===== config.mk =====
export PLATFORM = asap7
export DESIGN_NAME = apb_cmd_master_flat
export DESIGN_NICKNAME = d
export VERILOG_FILES = /design/src/rtl/apb_cmd_master_if.sv /design/src/rtl/apb_cmd_master.sv /design/src/flat_wrapper.sv
export SDC_FILE = /design/constraint.sdc
export NUM_CORES = 1
export LEC_CHECK = 0
export BUFFER_PORTS_ARGS = -buffer_cell BUFx2_ASAP7_75t_R
export CAP_MARGIN = 25
export CORE_MARGIN = 0.75
export CORE_UTILIZATION = 50
export CORNER = BC
export DETAILED_ROUTE_END_ITERATION = 6
export PLACE_DENSITY = 0.81
export SYNTH_ARGS = -nofsm -noshare
export SYNTH_HDL_FRONTEND = slang
export SYNTH_SLANG_ARGS = --single-unit

===== constraint.sdc =====
# times in ps, capacitances in fF
create_clock -name PCLK -period 350 [get_ports PCLK]
set_clock_uncertainty 5 [all_clocks]
set_input_delay 17.5 -clock PCLK [delete_from_list [all_inputs] [get_ports PCLK]]
set_output_delay 17.5 -clock PCLK [all_outputs]
set_load 5 [all_outputs]

===== src/rtl/apb_cmd_master_if.sv =====
// apb_cmd_master_if: command/response handshake plus APB4 requester bus.
// master is the requester's view, slave is the environment (command source and APB slave).
interface apb_cmd_master_if #(
  parameter int ADDR_WIDTH = 8,
  parameter int DATA_WIDTH = 32,
  parameter int STRB_WIDTH = DATA_WIDTH / 8
);
  logic                  cmd_valid;
  logic                  cmd_ready;
  logic                  cmd_write;
  logic [ADDR_WIDTH-1:0] cmd_addr;
  logic [DATA_WIDTH-1:0] cmd_wdata;
  logic [STRB_WIDTH-1:0] cmd_strb;
  logic                  rsp_valid;
  logic                  rsp_ready;
  logic [DATA_WIDTH-1:0] rsp_rdata;
  logic                  rsp_err;
  logic                  rsp_timeout;
  logic                  PSEL;
  logic                  PENABLE;
  logic                  PWRITE;
  logic [ADDR_WIDTH-1:0] PADDR;
  logic [DATA_WIDTH-1:0] PWDATA;
  logic [STRB_WIDTH-1:0] PSTRB;
  logic                  PREADY;
  logic                  PSLVERR;
  logic [DATA_WIDTH-1:0] PRDATA;
  modport master (
    input  cmd_valid, cmd_write, cmd_addr, cmd_wdata, cmd_strb, rsp_ready,
           PREADY, PSLVERR, PRDATA,
    output cmd_ready, rsp_valid, rsp_rdata, rsp_err, rsp_timeout,
           PSEL, PENABLE, PWRITE, PADDR, PWDATA, PSTRB
  );
  modport slave (
    output cmd_valid, cmd_write, cmd_addr, cmd_wdata, cmd_strb, rsp_ready,
           PREADY, PSLVERR, PRDATA,
    input  cmd_ready, rsp_valid, rsp_rdata, rsp_err, rsp_timeout,
           PSEL, PENABLE, PWRITE, PADDR, PWDATA, PSTRB
  );
endinterface


===== src/rtl/apb_cmd_master.sv =====
// apb_cmd_master: runs one valid/ready command at a time as an APB4 transfer
// (SETUP then ACCESS with wait states and timeout) and returns a response.
module apb_cmd_master #(
  parameter int ADDR_WIDTH     = 8,
  parameter int DATA_WIDTH     = 32,
  parameter int STRB_WIDTH     = DATA_WIDTH / 8,
  parameter int TIMEOUT_CYCLES = 16
) (
  input logic PCLK,
  input logic PRESETn,
  apb_cmd_master_if.master bus
);
  typedef enum logic [1:0] {IDLE, SETUP, ACCESS} state_t;
  localparam logic [7:0] TO_LAST = 8'(TIMEOUT_CYCLES - 1);
  state_t state, state_nxt;
  logic [7:0] wait_cnt;
  logic accept, done, expire;
  always_ff @(posedge PCLK or negedge PRESETn) begin
    if (!PRESETn) state <= IDLE;
    else state <= state_nxt;
  end
  always_comb begin
    state_nxt = (state == IDLE)   ? (accept ? SETUP : IDLE) :
                (state == SETUP)  ? ACCESS :
                (state == ACCESS && !done && !expire) ? ACCESS : IDLE;
  end
  // cmd_ready depends only on state and the response port, never on cmd_valid
  always_comb begin
    bus.cmd_ready = (state == IDLE) && (!bus.rsp_valid || bus.rsp_ready);
    accept        = bus.cmd_ready && bus.cmd_valid;
    done          = (state == ACCESS) && bus.PREADY;
    expire        = (state == ACCESS) && !bus.PREADY && (wait_cnt == TO_LAST);
  end
  always_ff @(posedge PCLK or negedge PRESETn) begin
    if (!PRESETn) begin
      bus.PSEL        <= 1'b0;
      bus.PENABLE     <= 1'b0;
      bus.PWRITE      <= 1'b0;
      bus.PADDR       <= '0;
      bus.PWDATA      <= '0;
      bus.PSTRB       <= '0;
      bus.rsp_valid   <= 1'b0;
      bus.rsp_rdata   <= '0;
      bus.rsp_err     <= 1'b0;
      bus.rsp_timeout <= 1'b0;
      wait_cnt        <= '0;
    end else begin
      if (accept) begin
        bus.PSEL    <= 1'b1;
        bus.PENABLE <= 1'b0;
        bus.PWRITE  <= bus.cmd_write;
        bus.PADDR   <= ADDR_WIDTH'(bus.cmd_addr);
        bus.PWDATA  <= bus.cmd_write ? bus.cmd_wdata : DATA_WIDTH'(0);
        bus.PSTRB   <= bus.cmd_write ? bus.cmd_strb : STRB_WIDTH'(0);
      end
      if (state == SETUP) begin
        bus.PENABLE <= 1'b1;
        wait_cnt    <= '0;
      end
      if (state == ACCESS && !bus.PREADY && !expire) wait_cnt <= wait_cnt + 8'd1;
      // completion wins over timeout when PREADY lands on the last allowed cycle
      if (done || expire) begin
        bus.PSEL        <= 1'b0;
        bus.PENABLE     <= 1'b0;
        bus.rsp_valid   <= 1'b1;
        bus.rsp_err     <= done && bus.PSLVERR;
        bus.rsp_timeout <= expire;
        bus.rsp_rdata   <= (done && !bus.PWRITE && !bus.PSLVERR) ? bus.PRDATA : DATA_WIDTH'(0);
      end else if (bus.rsp_ready) begin
        bus.rsp_valid <= 1'b0;
      end
    end
  end
endmodule

===== src/flat_wrapper.sv =====
// flat-port wrapper written by rule: the top's interface ports become plain ports
module apb_cmd_master_flat 
#(
  parameter int ADDR_WIDTH     = 8,
  parameter int DATA_WIDTH     = 32,
  parameter int STRB_WIDTH     = DATA_WIDTH / 8,
  parameter int TIMEOUT_CYCLES = 16
)
  (PCLK, PRESETn, bus_cmd_valid, bus_cmd_write, bus_cmd_addr, bus_cmd_wdata, bus_cmd_strb, bus_rsp_ready, bus_PREADY, bus_PSLVERR, bus_PRDATA, bus_cmd_ready, bus_rsp_valid, bus_rsp_rdata, bus_rsp_err, bus_rsp_timeout, bus_PSEL, bus_PENABLE, bus_PWRITE, bus_PADDR, bus_PWDATA, bus_PSTRB);
  apb_cmd_master_if #(.ADDR_WIDTH(ADDR_WIDTH), .DATA_WIDTH(DATA_WIDTH), .STRB_WIDTH(STRB_WIDTH)) bus_i ();
  input logic PCLK;
  input logic PRESETn;
  input wire logic [$bits(bus_i.cmd_valid)-1:0] bus_cmd_valid;
  input wire logic [$bits(bus_i.cmd_write)-1:0] bus_cmd_write;
  input wire logic [$bits(bus_i.cmd_addr)-1:0] bus_cmd_addr;
  input wire logic [$bits(bus_i.cmd_wdata)-1:0] bus_cmd_wdata;
  input wire logic [$bits(bus_i.cmd_strb)-1:0] bus_cmd_strb;
  input wire logic [$bits(bus_i.rsp_ready)-1:0] bus_rsp_ready;
  input wire logic [$bits(bus_i.PREADY)-1:0] bus_PREADY;
  input wire logic [$bits(bus_i.PSLVERR)-1:0] bus_PSLVERR;
  input wire logic [$bits(bus_i.PRDATA)-1:0] bus_PRDATA;
  output wire logic [$bits(bus_i.cmd_ready)-1:0] bus_cmd_ready;
  output wire logic [$bits(bus_i.rsp_valid)-1:0] bus_rsp_valid;
  output wire logic [$bits(bus_i.rsp_rdata)-1:0] bus_rsp_rdata;
  output wire logic [$bits(bus_i.rsp_err)-1:0] bus_rsp_err;
  output wire logic [$bits(bus_i.rsp_timeout)-1:0] bus_rsp_timeout;
  output wire logic [$bits(bus_i.PSEL)-1:0] bus_PSEL;
  output wire logic [$bits(bus_i.PENABLE)-1:0] bus_PENABLE;
  output wire logic [$bits(bus_i.PWRITE)-1:0] bus_PWRITE;
  output wire logic [$bits(bus_i.PADDR)-1:0] bus_PADDR;
  output wire logic [$bits(bus_i.PWDATA)-1:0] bus_PWDATA;
  output wire logic [$bits(bus_i.PSTRB)-1:0] bus_PSTRB;
  assign bus_i.cmd_valid = bus_cmd_valid;
  assign bus_i.cmd_write = bus_cmd_write;
  assign bus_i.cmd_addr = bus_cmd_addr;
  assign bus_i.cmd_wdata = bus_cmd_wdata;
  assign bus_i.cmd_strb = bus_cmd_strb;
  assign bus_i.rsp_ready = bus_rsp_ready;
  assign bus_i.PREADY = bus_PREADY;
  assign bus_i.PSLVERR = bus_PSLVERR;
  assign bus_i.PRDATA = bus_PRDATA;
  assign bus_cmd_ready = bus_i.cmd_ready;
  assign bus_rsp_valid = bus_i.rsp_valid;
  assign bus_rsp_rdata = bus_i.rsp_rdata;
  assign bus_rsp_err = bus_i.rsp_err;
  assign bus_rsp_timeout = bus_i.rsp_timeout;
  assign bus_PSEL = bus_i.PSEL;
  assign bus_PENABLE = bus_i.PENABLE;
  assign bus_PWRITE = bus_i.PWRITE;
  assign bus_PADDR = bus_i.PADDR;
  assign bus_PWDATA = bus_i.PWDATA;
  assign bus_PSTRB = bus_i.PSTRB;
  apb_cmd_master #(.ADDR_WIDTH(ADDR_WIDTH), .DATA_WIDTH(DATA_WIDTH), .STRB_WIDTH(STRB_WIDTH), .TIMEOUT_CYCLES(TIMEOUT_CYCLES)) u_core (.PCLK(PCLK), .PRESETn(PRESETn), .bus(bus_i));
endmodule

Yosys cells after proc, flatten, opt, wreduce, memory -nomap -nowiden
Index checks and enable logic that the tools add are counted.

word-level totals
  flip-flop bits (word level) = 92
  input port bits = 83

cells by class
  reduce and logical (&&, ||, !) cells = 24
  multiplexer cells = 16
  $add $sub $neg = 1
  equal/unequal tests = 3

operator list
  kind                                                             count
  32-bit 2-to-1 mux                                                2
  8-bit 2-to-1 mux                                                 2
  1-bit logical AND                                                11
  8-bit by 1-bit adder with 8-bit output, second input constant    1
  8-bit by 4-bit == test with 1-bit output, second input constant  1
  1-bit 2-to-1 mux                                                 8
  1-bit logical NOT                                                6
  2-bit 2-to-1 mux                                                 3
  2-bit nonzero test                                               3
  4-bit 2-to-1 mux                                                 1
  3-bit nonzero test                                               1
  2-bit by 1-bit == test with 1-bit output, second input constant  1
  2-bit == test, second input constant                             1
  2-bit logical NOT                                                1
  1-bit logical OR                                                 2

Depth between registers and ports, before layout
  depth after elaboration = 8
  gate-level depth with buffers = 8
  mapped depth without buffers = 5

Worst setup path after synthesis
No wires, ideal clock.

  path type = register -> register
  from = register u_core.wait_cnt[1]
  to = register u_core.wait_cnt[7]
  library setup time = 5.2 ps
  data arrival time = 180.7 ps
  stages on the path, launching flop included = 5
  setup slack = 159.1 ps
  required time = 339.8 ps
  cell sequence = DFFASRHQNx1 -> OR4x1 -> OR5x1 -> OA211x2 -> AO21x2

between the ends
  cells in the longest elaborated chain, start to end = 5
  elaborated cells between the ends (all ways) = 7

ends and longest elaborated chain
  item                                                                            line                  RTL
  start, declared                                                                 apb_cmd_master.sv:16  logic [7:0] wait_cnt;
  start signal, assigned                                                          apb_cmd_master.sv:60  if (state == ACCESS && !bus.PREADY && !expire) wait_cnt <= wait_cnt + 8'd1;
  branches (longest 5 deep; another with 8-bit by 1-bit adder with 8-bit output)  n/a

Several ways; the timed one is not identified.
A chain may end at the register's enable or synchronous reset.

Final worst setup path
  from = register u_core.state[1]
  to = register u_core.bus.rsp_rdata[30] (netlist name)

between the ends
  cells in the longest elaborated chain, start to end = 5
  elaborated cells between the ends (all ways) = 8

ends and longest elaborated chain
  item                             line                                        RTL
  start, declared                  apb_cmd_master.sv:15                        state_t state, state_nxt;
  start signal, assigned           apb_cmd_master.sv:20                        else state <= state_nxt;
  2-bit == test *                  apb_cmd_master.sv:31, apb_cmd_master.sv:32
  1-bit logical AND                apb_cmd_master.sv:31                        done = (state == ACCESS) && bus.PREADY;
  1-bit logical AND (2 in series)  apb_cmd_master.sv:68                        bus.rsp_rdata <= (done && !bus.PWRITE && !bus.PSLVERR) ? bus.PRDATA : DATA_WIDTH'(0);
  32-bit 2-to-1 mux                apb_cmd_master.sv:68

Mark *: on every way between the ends. The rest lies on a longest branch, timed or not.

==> impl_metrics.csv <==
group,metric,value,unit
timing,maxSlewHeadroom,40.6,%
placed_design,port_buffers,165,
power,p_leak,41.5,nW
placed_design,post_dp_cell_area,74.2,µm²
clocking,root_buffer,"BUFx4",
global_route,grt_pass1_vias,5103,
clocking,tritoncts,"done",
critical_path,crit_buf_inv,2,
floorplan,start_util,51.3,%
synth,async_flop_share,100,%
synth,yosys.area.top_type_share,60.1,%
synth,synthCells,385,
critical_path,path_common_cell,"AND3x1",
synth,synth-warning-count,1,
floorplan,core,113,µm²
floorplan,dieArea,151,µm²
routing,drtIter0Drc,158,
routing,vias,5639,
global_route,grt-ovfl-total,0,
clocking,cts_num_sinks,92,
timing,period_minus_slack,250,ps
synth,synth_cell_types,28,
clocking,cts_buffers,9,
timing,final.setup.tns,0,ps
floorplan,fp-row-count,39,
clocking,cts_setup_buffers,0,
timing,max_freq,3990,MHz
clocking,cts_resized,0,
power,p_per_area,19300,mW/mm²
clocking,htree_levels,3,
critical_path,critPathArrivalTime,280,ps
synth,synth_area_leaders,"DFFASRHQNx1 60%, AND3x1 7.8%, AO21x1 7.5%",
timing,period_share,71.5,%
timing,setup_viol,0,
routing,firstDrtPassIters,4,
synth,syn_area,58.0,µm²
clocking,clockBufferDepth,2,
global_route,grt_pass1_wl,2.38,mm
floorplan,fp.dieH,12.3,µm
critical_path,crit_chain,"INVx1 -> AND3x1 -> AND3x1 -> AO32x1 -> BUFx2",
routing,viasPerCell,6.19,
layout,nets,911,
critical_path,cp_slowest_stage_delay,74,ps
routing,ant_nets,0,
min_path,hold_class,"in -> async",
power,peakVddDrop,10200,µV
routing,drc_errors,0,
synth,synth_ff_type,"DFFASRHQNx1",
global_route,grt_use_total,12.1,%
critical_path,cp_top_family,"simple AND/OR/NAND/NOR gates",
timing,worstMarginPinSlew,190,ps
layout,design_area,90.7,µm²
synth,ys_ff_latch,92,
layout,final_layout_size_suffix_gt1_share,47.9,%
floorplan,io-pin-count,166,
routing,post_drt_wl_per_cell,1.77,µm
critical_path,crit_slowest_cell,"AND3x1",
timing,drv_slew,0,
routing,totalWireLength,1.61,mm
synth,yosysSeqAreaShare,60.1,%
critical_path,path_max_fanout,32,
critical_path,crit_required,379,ps
floorplan,die_w,12.3,µm
global_route,grt_max_degree,53,
layout,diodes,0,
placed_design,dp_hpwl,920,µm
critical_path,cp-end-kind,"register",
clocking,clk_pin_slew_worst_paths,18,ps
synth,synth_most_common_cell,"INVx1",
flow_run,maxCapViolCount,0,
clocking,clock_latency,47,ps
synth,post_synth_most_frequent_cells,"94 x INVx1, 92 x DFFASRHQNx1, 52 x AND3x1, 50 x AO21x1, 33 x AO32x1",
critical_path,path_class,"reg -> reg",
status,status,"completed",
synth,synth_area_leader_cell,"DFFASRHQNx1",
layout,syn_to_final_growth,56.2,%
critical_path,startpoint_type,"register",
placed_design,place.gp.congestion,0.566,
timing,rsz0062_at_grt,"no",
synth,avgSynthCellArea,0.151,µm²
timing,hold_violations,0,
## sequential cells by signal (all words and copies together) (netlist names)
signal,flops
u_core.bus.PADDR,8
u_core.bus.PENABLE,1
u_core.bus.PSEL,1
u_core.bus.PSTRB,4
u_core.bus.PWDATA,32
u_core.bus.PWRITE,1
u_core.bus.rsp_err,1
u_core.bus.rsp_rdata,32
u_core.bus.rsp_timeout,1
u_core.bus.rsp_valid,1
u_core.state,2
u_core.wait_cnt,8
## timing repair
| item | in CTS | in global routing |
|---|---|---|
| hold buffers | 143 | 57 |
| endpoints found under the hold margin | 83 | 37 |
| endpoints found under the setup margin | 0 | 0 |
## metal layers
layer	global-route usage (%)	vias up	wire (µm)
M7	0	-	0
M6	0	0	0
M5	3.97	0	57
M4	4.47	76	237
M3	24.0	574	819
M2	27.3	2921	493
M1	-	2068	-
## power by group
part	leakage, nW	switching [mW]	internal (mW)	total (mW)
registers	9.93	0.0594	0.530	0.590
logic	30.1	0.534	0.372	0.906
clock network	1.50	0.124	0.130	0.254
total	41.5	0.718	1.03	1.75
## cell families (layout without fill, tap and decap cells)
group,Yosys count,in the layout,synth area share (%)
AO/OA/AOI/OAI,96,96,16.7
AND/OR/NAND/NOR,73,73,11.5
XOR/XNOR,1,1,0.276
other,1,92,0.0754
buffers and inverters,122,479,11.4
flip-flops,92,92,60.1
## stage by stage
stage	hold slack [ps]	worst slack, ps	util, %	total power, mW	std cells
5_1_grt	4.24	94.8	80.1	1.80	911
4_1_cts	-15.5	109	76.5	1.72	854
2_1_floorplan	-4.40	159	-	1.19	476
6_report	1.24	99.6	80.1	1.75	911
3_3_place_gp	26.2	121	65.6	1.38	695
3_5_place_dp	26.5	120	65.6	1.39	695
## cell usage in the layout, fill, tap and decap left out, drive strengths merged, types with 2 or more instances in the layout
cell and instances:
OA211 5, OR3 4, BUF 383, NOR2 2
AND2 2, AO32 33, OAI21 4, AO21 51
AND3 52, OR4 4, DFFASRHQN 92, INV 96
TIEHI 92, OA21 2, OR2 2, NAND2 3
## cell type report
| cell class | instances | area [µm²] |
|---|---|---|
| Sequential cell | 92 | 34.9 |
| Tap cell | 78 | 2.27 |
| Tie cell | 92 | 4.02 |
| Fill cell | 439 | 22.5 |
| Multi-Input combinational cell | 170 | 16.5 |
| Timing Repair Buffer | 367 | 26.8 |
| Clock buffer | 16 | 1.90 |
| Inverter | 96 | 4.24 |
## final timing paths
path / start / endpoint / slack (ps) / cells after the start
max: u_core.state[1] / u_core.bus.rsp_rdata[30] / 100 / 5
min: PRESETn / u_core.bus.rsp_rdata[7] / 1 / 2
max reg2reg: u_core.state[1] / u_core.bus.rsp_rdata[30] / 100 / 5
min reg2reg: u_core.bus.rsp_timeout / u_core.bus.rsp_timeout / 35 / 1
max in group asynchronous: PRESETn / u_core.bus.PWDATA[22] / 249 / 3
min in group PCLK: bus_rsp_ready / u_core.bus.rsp_valid / 5 / 5
No activity file was read; power rests on OpenSTA's default activity.
